--- config.mk ---
export PLATFORM = ihp-sg13g2
export DESIGN_NAME = fsm_seq_detector
export DESIGN_NICKNAME = d
export VERILOG_FILES = /design/src/rtl/fsm_seq_detector.sv
export SDC_FILE = /design/constraint.sdc
export NUM_CORES = 1
export LEC_CHECK = 0
export BUFFER_PORTS_ARGS = -buffer_cell sg13g2_buf_2
export CORE_AREA = 24 24 87 90
export CTS_BUF_LIST = sg13g2_buf_2
export DETAILED_ROUTE_END_ITERATION = 16
export DIE_AREA = 0 0 111 114
export PLACE_DENSITY = 0.33
export SLEW_MARGIN = 20
export SYNTH_ARGS = -nofsm -noshare
export SYNTH_HDL_FRONTEND = slang
export SYNTH_SLANG_ARGS = --single-unit
--- constraint.sdc ---
create_clock -name clock -period 0.8 [get_ports clock]
set_input_delay 0.16 -clock clock [delete_from_list [all_inputs] [get_ports clock]]
set_output_delay 0.16 -clock clock [all_outputs]
set_load 0.01 [all_outputs]
--- src/rtl/fsm_seq_detector.sv ---
// Moore detector for the overlapping serial pattern 1-0-0-1.
// The three state flip-flops are exported so lab instrumentation can observe them.
module fsm_seq_detector (
    output logic yO,
    output logic DaO,
    output logic DbO,
    output logic DcO,
    input  logic xin,
    input  logic clock,
    input  logic reset
);

    localparam int unsigned STATE_W = 3;

    localparam logic [STATE_W-1:0] S0 = 3'b000;  // idle
    localparam logic [STATE_W-1:0] S1 = 3'b001;  // seen "1"
    localparam logic [STATE_W-1:0] S2 = 3'b010;  // seen "10"
    localparam logic [STATE_W-1:0] S3 = 3'b011;  // seen "100"
    localparam logic [STATE_W-1:0] S4 = 3'b100;  // seen "1001"

    logic [STATE_W-1:0] state_q;
    logic [STATE_W-1:0] state_d;
    logic               y_q;
    logic               y_d;

    // State register; the detect flag is registered alongside it.
    always_ff @(posedge clock) begin
        if (reset) begin
            state_q <= S0;
            y_q     <= 1'b0;
        end else begin
            state_q <= state_d;
            y_q     <= y_d;
        end
    end

    // Next-state logic; unused codes fall back to idle.
    always_comb begin
        state_d = S0;
        unique case (state_q)
            S0:      state_d = xin ? S1 : S0;
            S1:      state_d = xin ? S1 : S2;
            S2:      state_d = xin ? S1 : S3;
            S3:      state_d = xin ? S4 : S0;
            S4:      state_d = xin ? S1 : S2;
            default: state_d = S0;
        endcase
    end

    // Detect flag tracks the state being entered, so y_q equals (state_q == S4).
    always_comb begin
        y_d = 1'b0;
        if (state_d == S4) begin
            y_d = 1'b1;
        end
    end

    assign yO  = y_q;
    assign DaO = state_q[2];
    assign DbO = state_q[1];
    assign DcO = state_q[0];

endmodule

==> results.py <==
metrics = {
    "status": {
        "status": "complete, no violations",
    },
    "floorplan": {
        "core_area_um2": 3800,
        "n_tap_cell": 0,
        "dieHeight_um": 114,
        "die_x_um": 111,
        "rows": 16,
        "ios": 7,
        "dieArea_um2": 12700,
        "initial_core_util_pct": 7.68,
    },
    "routing": {
        "vias_per_cell": 4.72,
        "avgRoutedWirePerCell_um": 21.9,
        "ant_nets": 0,
        "drt-total-wl_um": 635,
        "drt_iter0_drc": 11,
        "drc": 0,
        "firstDrtPassIters": 2,
        "vias": 137,
        "wl_metal3_um": 446,
        "wl_metal4_um": 0,
        "metal2Wirelength_um": 188,
    },
    "cts": {
        "cts_buffer_depth": 2,
        "hold_buffers": 0,
        "postCtsSetupBuffers": 0,
        "numClockSinks": 3,
        "cts-resized-gates": 0,
        "htree_levels": 1,
        "cts_tree": "done",
        "clock_tree.root_cell": "buf_2",
        "clock_latency_ps": 130,
        "clk_pin_slew_ps": 30,
        "cts_buffers": 3,
    },
    "placed_design": {
        "io_buffers": 6,
        "place_area_um2": 354,
        "gp_congestion": 0.484,
        "dp_slack_ps": 118,
    },
    "sta": {
        "hold_violations": 0,
        "skew_ps": 0.932,
        "post-route-period-util_pct": 85.1,
        "setup_slack_ps": 119,
        "min_period_ps": 681,
        "setup_violations": 0,
        "drv_fanout": 0,
        "worst_pin_slew_ps": 134,
        "max_slew_margin_pct": 94.6,
        "fin_hold_ws_ps": 155,
        "maxSlewViolCount": 0,
        "fmax_mhz": 1470,
        "setup-tns-final_ps": 0,
        "rsz0062_at_grt": "false",
    },
    "yosys": {
        "synthTopCellsByArea": "dfrbpq_1, nor4_1, nor4_2, o21ai_1, nor2_1",
        "yosys.area_share.simple_pct": 25.5,
        "ys_warn_count": 1,
        "synth_xor_area_share_pct": 4.97,
        "synth_top_flop_cell": "dfrbpq_1",
        "ys_types": 12,
        "synth_seq_area_share_pct": 50.3,
        "synth_comb_area_leader": "simple AND/OR/NAND/NOR gates",
        "synth_common_cells": "dfrbpq_1, inv_1, nor2_1, nor4_1, o21ai_1",
        "syn_inst": 18,
        "yosysTopAreaCell": "dfrbpq_1",
        "synth_most_common_cell": "dfrbpq_1",
        "synth_mux_area_share_pct": 0,
        "avgSynthCellArea_um2": 16.2,
        "synth-seq-cells": 3,
        "syn-cell-area_um2": 292,
        "synth_top_area_share_pct": 50.3,
        "synth-compound-area-share_pct": 10.6,
    },
    "worst_hold_path": {
        "worstHoldPathCells": 2,
        "min_from": "xin",
        "holdCritPathClass": "primary input to flip-flop",
        "hold_path_end": "state_q[1]",
    },
    "grt": {
        "antenna_found_initial": 0,
        "grt_pass1_wl_um": 986,
        "gr-total-overflow": 0,
        "grt_max_degree": 8,
        "grt_usage_pct": 0.953,
        "first_global_vias": 151,
    },
    "setup_path": {
        "ff2ff_path_depth": 3,
        "critical_path.max_stage_delay_ps": 250,
        "reg2reg_slack_ps": 120,
        "r2r_start": "state_q[1]",
        "crit_arrival_ps": 680,
        "crit_path_end_kind": "flip-flop",
        "cp_max_fo": 7,
        "required_ps": 800,
        "critPathSlowestCell": "dfrbpq_1",
        "crit_path_cell_trace": "xor2_1 -> nor2_1 -> nor4_2",
        "reg2reg_to": "state_q[1]",
        "worstSetupStartpointType": "flip-flop",
        "setup.worst_path.class": "flip-flop to flip-flop",
    },
    "final_layout": {
        "fill_cells": 301,
        "drive_above_1_share_pct": 34.5,
        "final_util_pct": 10.2,
        "diodes": 0,
        "final_cell_area_um2": 386,
        "largest_reg_flops": 3,
        "regMostFlops": "state_q",
        "area_growth_pct": 32.3,
        "nets": 33,
        "reg_top3": "state_q (3)",
    },
    "power_and_ir_drop": {
        "max-vdd-ir-drop_mv": 3.33,
        "powerDensity_nw_per_um2": 992,
        "leakage_nw": 212,
    },
    "run": {
        "maxCapViolations": 0,
    },
}
==> report_power, final <==
part	internal [mW]	switching (mW)	total [mW]
clock network	0.0767	0.0458	0.123
logic	0.0190	0.0167	0.0357
registers	0.215	0.0101	0.225
==> kinds of logic (layout without fill, tap and decap cells) <==
logic type	after synthesis	in the layout
compound gates	3	3
xor+xnor	1	1
buf+inv	3	12
flops	3	3
other cells	1	3
simple gates	7	7
==> placed cells by master, fill, tap and decap left out <==
cell      count
buf_2         9
inv_1         3
dfrbpq_1      3
tiehi         3
nor2_1        2
o21ai_1       2
nor4_1        2
xor2_1        1
nor4_2        1
nand2b_1      1
a21o_1        1
nand2_1       1
==> stage by stage <==
step,std cells,total power [mW]
final,29,0.383
after global routing,29,0.409
after CTS,29,0.389
after detailed placement,25,0.263
after global placement,25,0.264
after floorplan,20,0.246
==> layer usage <==
metal | global-route usage (%) | vias to the layer above | part of all wire [%]
Metal1 | - | 80 | -
Metal2 | 1.43 | 57 | 30
Metal3 | 2.24 | 0 | 70
Metal4 | 0 | 0 | 0
Metal5 | 0 | - | 0
==> worst max-delay path, delay by kind of cell (launching register included) <==
| family | cells | cell delay (ps) |
|---|---|---|
| DFF | 1 | 250 |
| and+or+nand+nor | 2 | 160 |
| xor gates and xnor gates | 1 | 140 |
==> how the worst max path moves through the flow <==
stage / endpoint / cells past startpoint / startpoint
after global placement: state_q[1] / 3 / state_q[1]
after global routing: state_q[1] / 3 / state_q[1]
after CTS: state_q[1] / 3 / state_q[1]
final: state_q[1] / 3 / state_q[1]
after detailed placement: state_q[1] / 3 / state_q[1]
after floorplan: state_q[1] / 3 / state_q[1]
==> area by class of cell <==
class	count	area (µm²)	share of cell area [%]
clock buffer	3	27.2	7.04
clock inverter	1	5.44	1.41
inverter	2	10.9	2.82
multi-input combinational	11	120	31.0
sequential	3	147	38.0
tie	3	21.8	5.63
timing repair buffer	6	54.4	14.1
Power figures use the tool's default switching activity.
